**config.mk**
```make
export PLATFORM = asap7
export DESIGN_NAME = nn_layer_engine
export DESIGN_NICKNAME = d
export VERILOG_FILES = /design/src/rtl/nn_pkg.sv /design/src/rtl/nn_mac_unit.sv /design/src/rtl/nn_layer_engine.sv
export SDC_FILE = /design/constraint.sdc
export NUM_CORES = 2
export LEC_CHECK = 0
export CAP_MARGIN = 30
export CORE_MARGIN = 1
export CORE_UTILIZATION = 46
export CORNER = BC
export CTS_BUF_LIST = BUFx8_ASAP7_75t_R
export DETAILED_ROUTE_END_ITERATION = 8
export DONT_BUFFER_PORTS = 1
export PLACE_DENSITY = 0.68
export SLEW_MARGIN = 25
export SYNTH_ARGS = -nofsm -noshare
export SYNTH_HDL_FRONTEND = slang
export SYNTH_SLANG_ARGS = --single-unit
```
**constraint.sdc**
```tcl
# times in ps, capacitances in fF
create_clock -name clk -period 1440 [get_ports clk]
set_input_delay 144 -clock clk [delete_from_list [all_inputs] [get_ports clk]]
set_output_delay 144 -clock clk [all_outputs]
set_load 3 [all_outputs]
```
**src/rtl/nn_pkg.sv**
```systemverilog
// Shared types, defaults and the saturating narrow used by the layer engine.
package nn_pkg;

    typedef enum logic [1:0] {
        ACT_ID    = 2'd0,
        ACT_RELU  = 2'd1,
        ACT_LEAKY = 2'd2,
        ACT_RSVD  = 2'd3
    } act_mode_t;

    typedef enum logic [2:0] {
        S_IDLE = 3'd0,
        S_MAC  = 3'd1,
        S_WB   = 3'd2,
        S_OUT  = 3'd3,
        S_DONE = 3'd4
    } engine_state_t;

    function automatic int acc_width(input int bit_size, input int layer_size);
        return 2 * bit_size + $clog2(layer_size);
    endfunction

    localparam int DEF_BIT_SIZE   = 16;
    localparam int DEF_LAYER_SIZE = 4;
    localparam int DEF_ACC_W      = acc_width(DEF_BIT_SIZE, DEF_LAYER_SIZE);

    // Clamp a sign-extended value into the signed range of 'bits' bits.
    function automatic logic signed [63:0] sat_to_bits(input logic signed [63:0] v,
                                                       input int unsigned      bits);
        logic signed [63:0] hi;
        logic signed [63:0] lo;
        hi = (64'sd1 <<< (bits - 1)) - 64'sd1;
        lo = -hi - 64'sd1;
        if (v > hi) return hi;
        if (v < lo) return lo;
        return v;
    endfunction

endpackage

```
**src/rtl/nn_mac_unit.sv**
```systemverilog
// Time-multiplexed multiply-accumulate with floor shift, activation and saturation.
module nn_mac_unit
    import nn_pkg::*;
#(
    parameter int BIT_SIZE   = 16,
    parameter int FRAC_BITS  = 8,
    parameter int ACC_W      = DEF_ACC_W
) (
    input  logic                       clk,
    input  logic                       rst,
    input  logic                       clr,
    input  logic                       acc_en,
    input  logic signed [BIT_SIZE-1:0] w,
    input  logic signed [BIT_SIZE-1:0] a,
    input  act_mode_t                  act_mode,
    output logic signed [BIT_SIZE-1:0] result
);

    logic signed [2*BIT_SIZE-1:0] w_ext, a_ext, prod;
    logic signed [ACC_W-1:0]      prod_ext, acc_q, shifted, activ;

    assign w_ext    = {{BIT_SIZE{w[BIT_SIZE-1]}}, w};
    assign a_ext    = {{BIT_SIZE{a[BIT_SIZE-1]}}, a};
    assign prod     = w_ext * a_ext;
    assign prod_ext = {{(ACC_W-2*BIT_SIZE){prod[2*BIT_SIZE-1]}}, prod};

    // Accumulator is cleared on abort so a restarted run never sees a stale partial sum.
    always_ff @(posedge clk or negedge rst) begin
        if (!rst) begin
            acc_q <= '0;
        end else if (clr) begin
            acc_q <= '0;
        end else if (acc_en) begin
            acc_q <= acc_q + prod_ext;
        end
    end

    assign shifted = acc_q >>> FRAC_BITS;

    always_comb begin
        activ = shifted;
        case (act_mode)
            ACT_RELU:  if (shifted[ACC_W-1]) activ = '0;
            ACT_LEAKY: if (shifted[ACC_W-1]) activ = shifted >>> 3;
            default:   activ = shifted;
        endcase
    end

    assign result = BIT_SIZE'(sat_to_bits({{(64-ACC_W){activ[ACC_W-1]}}, activ}, BIT_SIZE));

endmodule

```
**src/rtl/nn_layer_engine.sv**
```systemverilog
// Sequenced fully-connected inference engine: weight memory, ping-pong activations,
// one shared MAC and a valid/ready output stream of the final layer.
module nn_layer_engine
    import nn_pkg::*;
#(
    parameter  int BIT_SIZE    = 16,
    parameter  int LAYER_SIZE  = 4,
    parameter  int LAYER_DEPTH = 4,
    parameter  int FRAC_BITS   = 8,
    localparam int LW          = $clog2(LAYER_DEPTH),
    localparam int NW          = $clog2(LAYER_SIZE),
    localparam int CW          = $clog2(LAYER_DEPTH + 1)
) (
    input  logic                       clk,
    input  logic                       rst,
    input  logic                       w_we,
    input  logic [LW-1:0]              w_layer,
    input  logic [NW-1:0]              w_node,
    input  logic [NW-1:0]              w_src,
    input  logic signed [BIT_SIZE-1:0] w_data,
    input  logic                       x_we,
    input  logic [NW-1:0]              x_idx,
    input  logic signed [BIT_SIZE-1:0] x_data,
    input  logic [CW-1:0]              n_layers,
    input  logic [1:0]                 act_mode,
    input  logic                       start,
    output logic                       busy,
    output logic                       done,
    output logic                       y_valid,
    input  logic                       y_ready,
    output logic [NW-1:0]              y_idx,
    output logic signed [BIT_SIZE-1:0] y_data
);

    localparam logic [NW-1:0] NODE_LAST = NW'(LAYER_SIZE - 1);

    logic signed [BIT_SIZE-1:0] wmem [LAYER_DEPTH][LAYER_SIZE][LAYER_SIZE];
    logic signed [BIT_SIZE-1:0] act  [2][LAYER_SIZE];

    engine_state_t state;
    act_mode_t     act_q;
    logic [CW-1:0] eff, eff_in;
    logic [LW-1:0] layer;
    logic [NW-1:0] node, src, k;
    logic          cur;
    logic signed [BIT_SIZE-1:0] mac_result;

    assign eff_in = (n_layers > CW'(LAYER_DEPTH)) ? CW'(LAYER_DEPTH) : n_layers;

    nn_mac_unit #(
        .BIT_SIZE  (BIT_SIZE),
        .FRAC_BITS (FRAC_BITS),
        .ACC_W     (acc_width(BIT_SIZE, LAYER_SIZE))
    ) u_mac (
        .clk      (clk),
        .rst      (rst),
        .clr      (state == S_WB),
        .acc_en   (state == S_MAC),
        .w        (wmem[layer][node][src]),
        .a        (act[cur][src]),
        .act_mode (act_q),
        .result   (mac_result)
    );

    // Memories are never reset; host writes are accepted only while idle.
    always_ff @(posedge clk) begin
        if (state == S_IDLE && w_we) wmem[w_layer][w_node][w_src] <= w_data;
        if (state == S_IDLE && x_we) act[1'b0][x_idx] <= x_data;
        if (state == S_WB)           act[~cur][node] <= mac_result;
    end

    always_ff @(posedge clk or negedge rst) begin
        if (!rst) begin
            state   <= S_IDLE;
            act_q   <= ACT_ID;
            eff     <= '0;
            layer   <= '0;
            node    <= '0;
            src     <= '0;
            k       <= '0;
            cur     <= 1'b0;
            busy    <= 1'b0;
            done    <= 1'b0;
            y_valid <= 1'b0;
        end else begin
            done <= 1'b0;
            case (state)
                S_IDLE: begin
                    if (start) begin
                        act_q <= act_mode_t'(act_mode);
                        eff   <= eff_in;
                        layer <= '0;
                        node  <= '0;
                        src   <= '0;
                        k     <= '0;
                        cur   <= 1'b0;
                        busy  <= 1'b1;
                        if (eff_in == '0) begin
                            state   <= S_OUT;
                            y_valid <= 1'b1;
                        end else begin
                            state <= S_MAC;
                        end
                    end
                end
                S_MAC: begin
                    src <= (src == NODE_LAST) ? '0 : src + NW'(1);
                    if (src == NODE_LAST) state <= S_WB;
                end
                S_WB: begin
                    state <= S_MAC;
                    if (node == NODE_LAST) begin
                        // Freshly written bank becomes the source of the next layer.
                        node <= '0;
                        cur  <= ~cur;
                        if (CW'(layer) == eff - CW'(1)) begin
                            state   <= S_OUT;
                            y_valid <= 1'b1;
                        end else begin
                            layer <= layer + LW'(1);
                        end
                    end else begin
                        node <= node + NW'(1);
                    end
                end
                S_OUT: begin
                    if (y_ready) begin
                        if (k == NODE_LAST) begin
                            k       <= '0;
                            y_valid <= 1'b0;
                            busy    <= 1'b0;
                            done    <= 1'b1;
                            state   <= S_DONE;
                        end else begin
                            k <= k + NW'(1);
                        end
                    end
                end
                S_DONE:  state <= S_IDLE;
                default: state <= S_IDLE;
            endcase
        end
    end

    assign y_idx  = k;
    assign y_data = y_valid ? act[cur][k] : '0;

endmodule

```
## Yosys cells after proc, flatten, opt, wreduce, memory -nomap -nowiden

Memory sizes are Yosys's and may differ from the RTL's.
Index checks and enable logic that the tools add are counted.

| word-level totals | value |
|---|---|
| input port bits | 51 |
| flip-flop bits (word level) | 54 |
| memories | 2 |
| logic and storage cells | 158 |
| output and inout port bits | 21 |
| memory bits (writable) | 1152 |

| cells by class | value |
|---|---|
| eq/ne operators | 17 |
| add/subtract/negate cells | 6 |
| bitwise logic cells | 7 |
| muxes and demuxes | 77 |
| reduce and logical (&&, ||, !) cells | 23 |
| $lt $le $gt $ge | 13 |
| multipliers | 1 |

Memories:

| name | depth | bits a word | read ports | clocked after Yosys merged registers in | write ports | RTL line | text |
|---|---|---|---|---|---|---|---|
| wmem | 4 | 256 | 1 | 0 | 1 | nn_layer_engine.sv:37 | `logic signed [BIT_SIZE-1:0] wmem [LAYER_DEPTH][LAYER_SIZE][LAYER_SIZE];` |
| act | 2 | 64 | 1 | 0 | 1 | nn_layer_engine.sv:38 | `logic signed [BIT_SIZE-1:0] act [2][LAYER_SIZE];` |

Operator list:

| kind | count |
|---|---|
| two-way mux 64 bit | 7 |
| two-way mux 256 bit | 1 |
| two-way mux 16 bit | 14 |
| binary-select mux 64 bit (select 2 bit) | 1 |
| demux 64 bit (select 2 bit) | 1 |
| two-way mux 34 bit | 3 |
| binary-select mux 16 bit (select 2 bit) | 3 |
| demux 16 bit (select 2 bit) | 3 |
| one-hot mux 34 bit (2 select lines) | 1 |
| OR reduction 64 bit | 1 |
| adder 34 x 32 -> 34 bit | 1 |
| > comparator 34 x 16 -> 1 bit, second input constant | 1 |
| less-than comparator 34 x 16 -> 1 bit, second input constant | 1 |
| multiplier 16 x 16 -> 32 bit | 1 |
| two-way mux 25 bit | 1 |
| two-way mux 2 bit | 10 |
| two-way mux 1 bit | 19 |
| >= comparator 3 bit, second input constant | 6 |
| inverter 2 -> 3 bit | 6 |
| one-hot mux 2 bit (2 select lines) | 4 |
| two-way mux 3 bit | 5 |
| != test 2 bit, second input constant | 7 |
| less-than comparator 3 x 1 -> 1 bit, second input constant | 4 |
| one-hot mux 3 bit (4 select lines) | 1 |
| 20 further kinds | 42 |

## Logic depth before layout (Yosys ltp)

| depth | value |
|---|---|
| depth after elaboration | 11 |
| mapped depth | 42 |
| mapped depth without buffers | 31 |

## Hierarchy

From an unflattened synthesis, not the netlist that was laid out.

| second synthesis, totals | value |
|---|---|
| cell total of the unflattened synthesis | 8099 |
| area, all modules | 994.662 um^2 |

Modules (own cells, without submodules):

| module | instances | sequential area each (um^2) | area an instance (um^2) | cells each |
|---|---|---|---|---|
| nn_layer_engine | 1 | 343.505 | 804.714 | 6371 |
| nn_mac_unit | 1 | 12.889 | 189.948 | 1728 |

## Worst setup path before layout

OpenSTA, ideal clock, no wires.

| path | value |
|---|---|
| path type | register -> register |
| start point | register layer[0] |
| end point | register u_mac.acc_q[31] |
| data required time | 1425.5 ps |
| path slack | 463.0 ps |
| arrival | 962.5 ps |
| cell stages (with the launch flop) | 36 |
| path buffers | 12 |
| setup time | 14.5 ps |
| period minus slack after synthesis | 977.0 ps |
| cells stage by stage | DFFASRHQNx1 BUFx6f BUFx3 BUFx3 BUFx3 BUFx2 BUFx3 BUFx3 BUFx2 BUFx2 BUFx2 OA211x2 AO21x1 AO32x1 OR4x1 OA21x2 AO21x1 BUFx2 BUFx2 NAND2x1 FAx1 FAx1 NOR2x1 FAx1 XNOR2x2 FAx1 AO21x1 OR5x1 AND4x1 AO32x1 AO21x1 AO21x1 OA21x2 NAND2x1 AND5x1 OR3x2 |

| between the ends | value |
|---|---|
| longest elaborated chain between the ends | 11 |

Ends and longest elaborated chain:

| what | RTL line | text |
|---|---|---|
| start: declaration | nn_layer_engine.sv:43 | `logic [LW-1:0] layer;` |
| start signal: assignment | nn_layer_engine.sv:120 | `layer <= layer + LW'(1);` |
| memory read (4 x 256 bit) | n/a |  |
| binary-select mux 64 bit (select 2 bit) | nn_layer_engine.sv:59 | `.w (wmem[layer][node][src]),` |
| two-way mux 64 bit (not written as such) (2 in a row) | nn_layer_engine.sv:59 |  |
| binary-select mux 16 bit (select 2 bit) | nn_layer_engine.sv:59 |  |
| two-way mux 16 bit (not written as such) (2 in a row) | nn_layer_engine.sv:59 |  |
| multiplier 16 x 16 -> 32 bit | nn_mac_unit.sv:24 | `assign prod = w_ext * a_ext;` |
| adder 34 x 32 -> 34 bit | nn_mac_unit.sv:34 | `acc_q <= acc_q + prod_ext;` |
| two-way mux 34 bit | nn_mac_unit.sv:33 | `end else if (acc_en) begin` |
| two-way mux 34 bit | nn_mac_unit.sv:31 | `end else if (clr) begin` |
| end signal: assignment | nn_mac_unit.sv:34 |  |
| end: declaration | nn_mac_unit.sv:20 | `logic signed [ACC_W-1:0] prod_ext, acc_q, shifted, activ;` |

No other way between the ends. The select of a mux whose other input is x is not followed.
A chain may end at the register's enable or synchronous reset.

## Worst setup path after layout

| path | value |
|---|---|
| start point | register node[0] |
| end point | register u_mac.acc_q[33] |

| between the ends | value |
|---|---|
| longest elaborated chain between the ends | 11 |

Ends and longest elaborated chain:

| what | RTL line | text |
|---|---|---|
| start: declaration | nn_layer_engine.sv:44 | `logic [NW-1:0] node, src, k;` |
| start signal: assignment | nn_layer_engine.sv:123 | `node <= node + NW'(1);` |
| inverter 2 -> 3 bit (not written as such) | nn_layer_engine.sv:59 |  |
| binary-select mux 64 bit (select 2 bit) | nn_layer_engine.sv:59 |  |
| two-way mux 64 bit (not written as such) (2 in a row) | nn_layer_engine.sv:59 |  |
| binary-select mux 16 bit (select 2 bit) | nn_layer_engine.sv:59 |  |
| two-way mux 16 bit (not written as such) (2 in a row) | nn_layer_engine.sv:59 |  |
| multiplier 16 x 16 -> 32 bit | nn_mac_unit.sv:24 |  |
| adder 34 x 32 -> 34 bit | nn_mac_unit.sv:34 |  |
| two-way mux 34 bit | nn_mac_unit.sv:33 |  |
| two-way mux 34 bit | nn_mac_unit.sv:31 |  |

No other way between the ends. The select of a mux whose other input is x is not followed.

==> results.md <==
- Slew headroom: -0.408%
- Critical setup path kind: reg -> reg
- CP arrival: about 1200 ps
- Flop2flop setup slack: ~290 ps
- Layout cell share with drive strength beyond 1: between 20% and 30%
- FF-to-FF path depth: 26
- Status: finished, violations left
- Worst Setup End Kind: flop
- Setup Skew: 8.24 ps
- Nature of the critical path startpoint: flop
- Yosys top cell area share: roughly 34%
- CTS sink count: between 1000 and 1500
- Slew Limit Fails: 8
- Routed via count: roughly 68000
- Top cells by area, synth: DFFHQNx1, AO21x1, NOR2x1, NAND2x1, OA211x2
- Hold EP: u_mac.acc_q[5]$_DFFE_PN0P_
- Post-cts resize count: 0
- Post-synthesis compound-gate area fraction: 22.1%
- Area delta synth->final: 2.56%
- Measured slew at the worst slew-check pin: about 320 ps
- M4 usage: between 2 and 3%
- Min-delay worst type: reg -> reg
- CTS Hold Bufs: 0
- #FFs+latches synth: about 1200
- Unrepaired setup endpoints after global routing: false
- Yosys warnings: 1
- Largest family of logic cells by synthesized area: simple AND/OR/NAND/NOR gates
- Hold Path Stages: 1
- Commonest cells after routing, fill and taps aside: AO21x1, NOR2x1, DFFHQNx1
- Max Root-Sink Buffers: 3
- CORE AREA: about 2100 µm²
- RR Endpoint: u_mac.acc_q[33]$_DFFE_PN0P_
- Residual DRC: 0
- Crit-path max FO: 59
- RePlAce Congestion: 0.566
- Final setup viols: 0
- Critical path required time: between 1500 and 2000 ps
- DRT iter0 DRCs: 1647
- XOR/XNOR Fraction of Synth Area: 2.74%
- M2 Use GR: 27.9%
- Largest net degree at the start of global routing: about 130
- Vias per cell: around 8.1
- Wire length per cell: approximately 2.8 µm
- Syn Area/Cell: approximately 0.12 µm²
- FMAX: around 870 MHz
- Setup bufs post-CTS: 0
- Vias in the first global route: 59700
- Clock Tree Root: BUFx8
- Crit path time final: 1145 ps
- Fillers: ~10000
- IO Port Bufs: 0
- Busiest grt layer: M2
- Synth unique cells: 45
- Final Hold Violating Endpoints: 0
- Antenna diodes: 0
- Die area: around 2300 µm²
- # Max-Cap Violations: 0
- Mapped Area: a little under 1000 µm²
- Syn Inst Count: 8168
- Post-Route WL: about 23 mm
- CTS H-tree lvls: 4
- Global-route wire length before repair: about 34 mm
- Die height: just under 50 µm
- Adder-cell share of the synthesized area: under 10%
- Reg-to-Reg Start: node[0]$_DFFE_PN0P_
- Drt first pass iters: 4
- Final HPWL from detailed placement: 15.0 mm
- # IOs: 72
- M3 Use GR: approximately a quarter
- # rows: about 170
- CTS tree: done
- Setup_tns: 0 ps
- Die X: ~48 µm
- Slowest CP cell: FAx1
- Hold Startpoint: u_mac.acc_q[5]$_DFFE_PN0P_
- Clock transition at the registers of the reported paths: roughly 12 ps
- CTS buffer count: ~140
- Skew-Pair Late Insertion Delay: between 80 and 90 ps
- Layout Nets: around 8200
- Starting Density: between 40 and 50%
- Commonest non-fill, non-tap cell in the layout: AO21x1
- Antenna violation net count after detailed routing: 0
- Cell taking the most area after synthesis: DFFHQNx1
- Simple-gate portion of the synthesized area: between 20% and 30%
- Failing checks: slew limit
- Post-synthesis async set-or-reset flop share: under 10%
- Total grt overflow: 0
- Slowest stage delay, CP: 114 ps
- Final period util: around 80%
- Gr usage total: a little under an eighth
- Post-synth top flop: DFFHQNx1
- Sequential fraction of the synthesis area: a little over a third
-- stage by stage --
step / utilization (%) / setup slack [ps] / instances / hold WS (ps) / instance area (µm²)
2_1_floorplan: - / 463 / 8221 / 37.1 / 994
3_3_place_gp: 44.8 / 336 / 7999 / 38.5 / 959
3_5_place_dp: 45.7 / 326 / 8107 / 38.6 / 980
4_1_cts: 47.4 / 325 / 8355 / 30.5 / 1020
5_1_grt: 47.5 / 237 / 8358 / 33.8 / 1020
6_report: 47.5 / 295 / 8358 / 39.0 / 1020
-- how the worst max path moves through the flow --
stage / end / start
CTS: u_mac.acc_q[33]$_DFFE_PN0P_ / node[0]$_DFFE_PN0P_
finish: u_mac.acc_q[33]$_DFFE_PN0P_ / node[0]$_DFFE_PN0P_
floorplan: u_mac.acc_q[31]$_DFFE_PN0P_ / layer[0]$_DFFE_PN0P_
detailed placement: u_mac.acc_q[33]$_DFFE_PN0P_ / node[0]$_DFFE_PN0P_
global route: u_mac.acc_q[33]$_DFFE_PN0P_ / node[0]$_DFFE_PN0P_
global placement: u_mac.acc_q[33]$_DFFE_PN0P_ / node[0]$_DFFE_PN0P_
-- state kept, by name (all words and copies together), names as in the netlist, 3 cells and up --
register     flops
wmem          1024
act            128
state            3
u_mac.acc_q     34
eff              3
-- synth_stat cells, drive strengths merged, types with 54 or more instances --
master	n
AND3	143
AO21	1303
OAI21	66
AND2	268
OR2	107
DFFHQN	1152
MAJ	63
XNOR2	98
XOR2	71
OR3	185
FA	274
DFFASRHQN	54
OA21	161
NOR2	1227
BUF	691
OA211	483
INV	913
AOI21	63
NAND2	645
-- layer usage --
layer | wire length [µm] | part of all wire [%] | vias to the layer above
M2 | 8700 | 38 | 38200
M7 | 0 | 0 | -
M5 | 547 | 2.4 | 2
M6 | 2 | 0.0087 | 0
M4 | 2570 | 11 | 326
M1 | - | - | 25200
M3 | 11200 | 49 | 4137
-- worst max-delay path, delay by kind of cell (launching register included) --
kind	cells	cell delay (ps)
adders and majority gates	8	441
xor gates and xnor gates	1	16
DFF	1	42
buffers and inverters	6	214
AOI/OAI and AO/OA	6	120
and+or+nand+nor	5	161
-- cell type report --
type,instances,area [µm²],share of cell area [%]
Tie cell,54,2.36,0.232
Clock inverter,71,4.90,0.482
Inverter,913,40.0,3.94
Tap cell,428,12.5,1.23
Timing Repair Buffer,152,25.5,2.51
Multi-Input combinational cell,5357,544,53.5
Clock buffer,177,31.0,3.05
Sequential cell,1206,356,35.1
-- cell families after synthesis --
kind of cell	Yosys count
xor+xnor	169
compound gates	2200
simple gates	2651
fa+ha+maj	337
flops	1206
buf+inv	1604
other cells	1
Power is not shown: default switching activity piles up to over one toggle a cycle in this logic, so the estimate is an artifact.
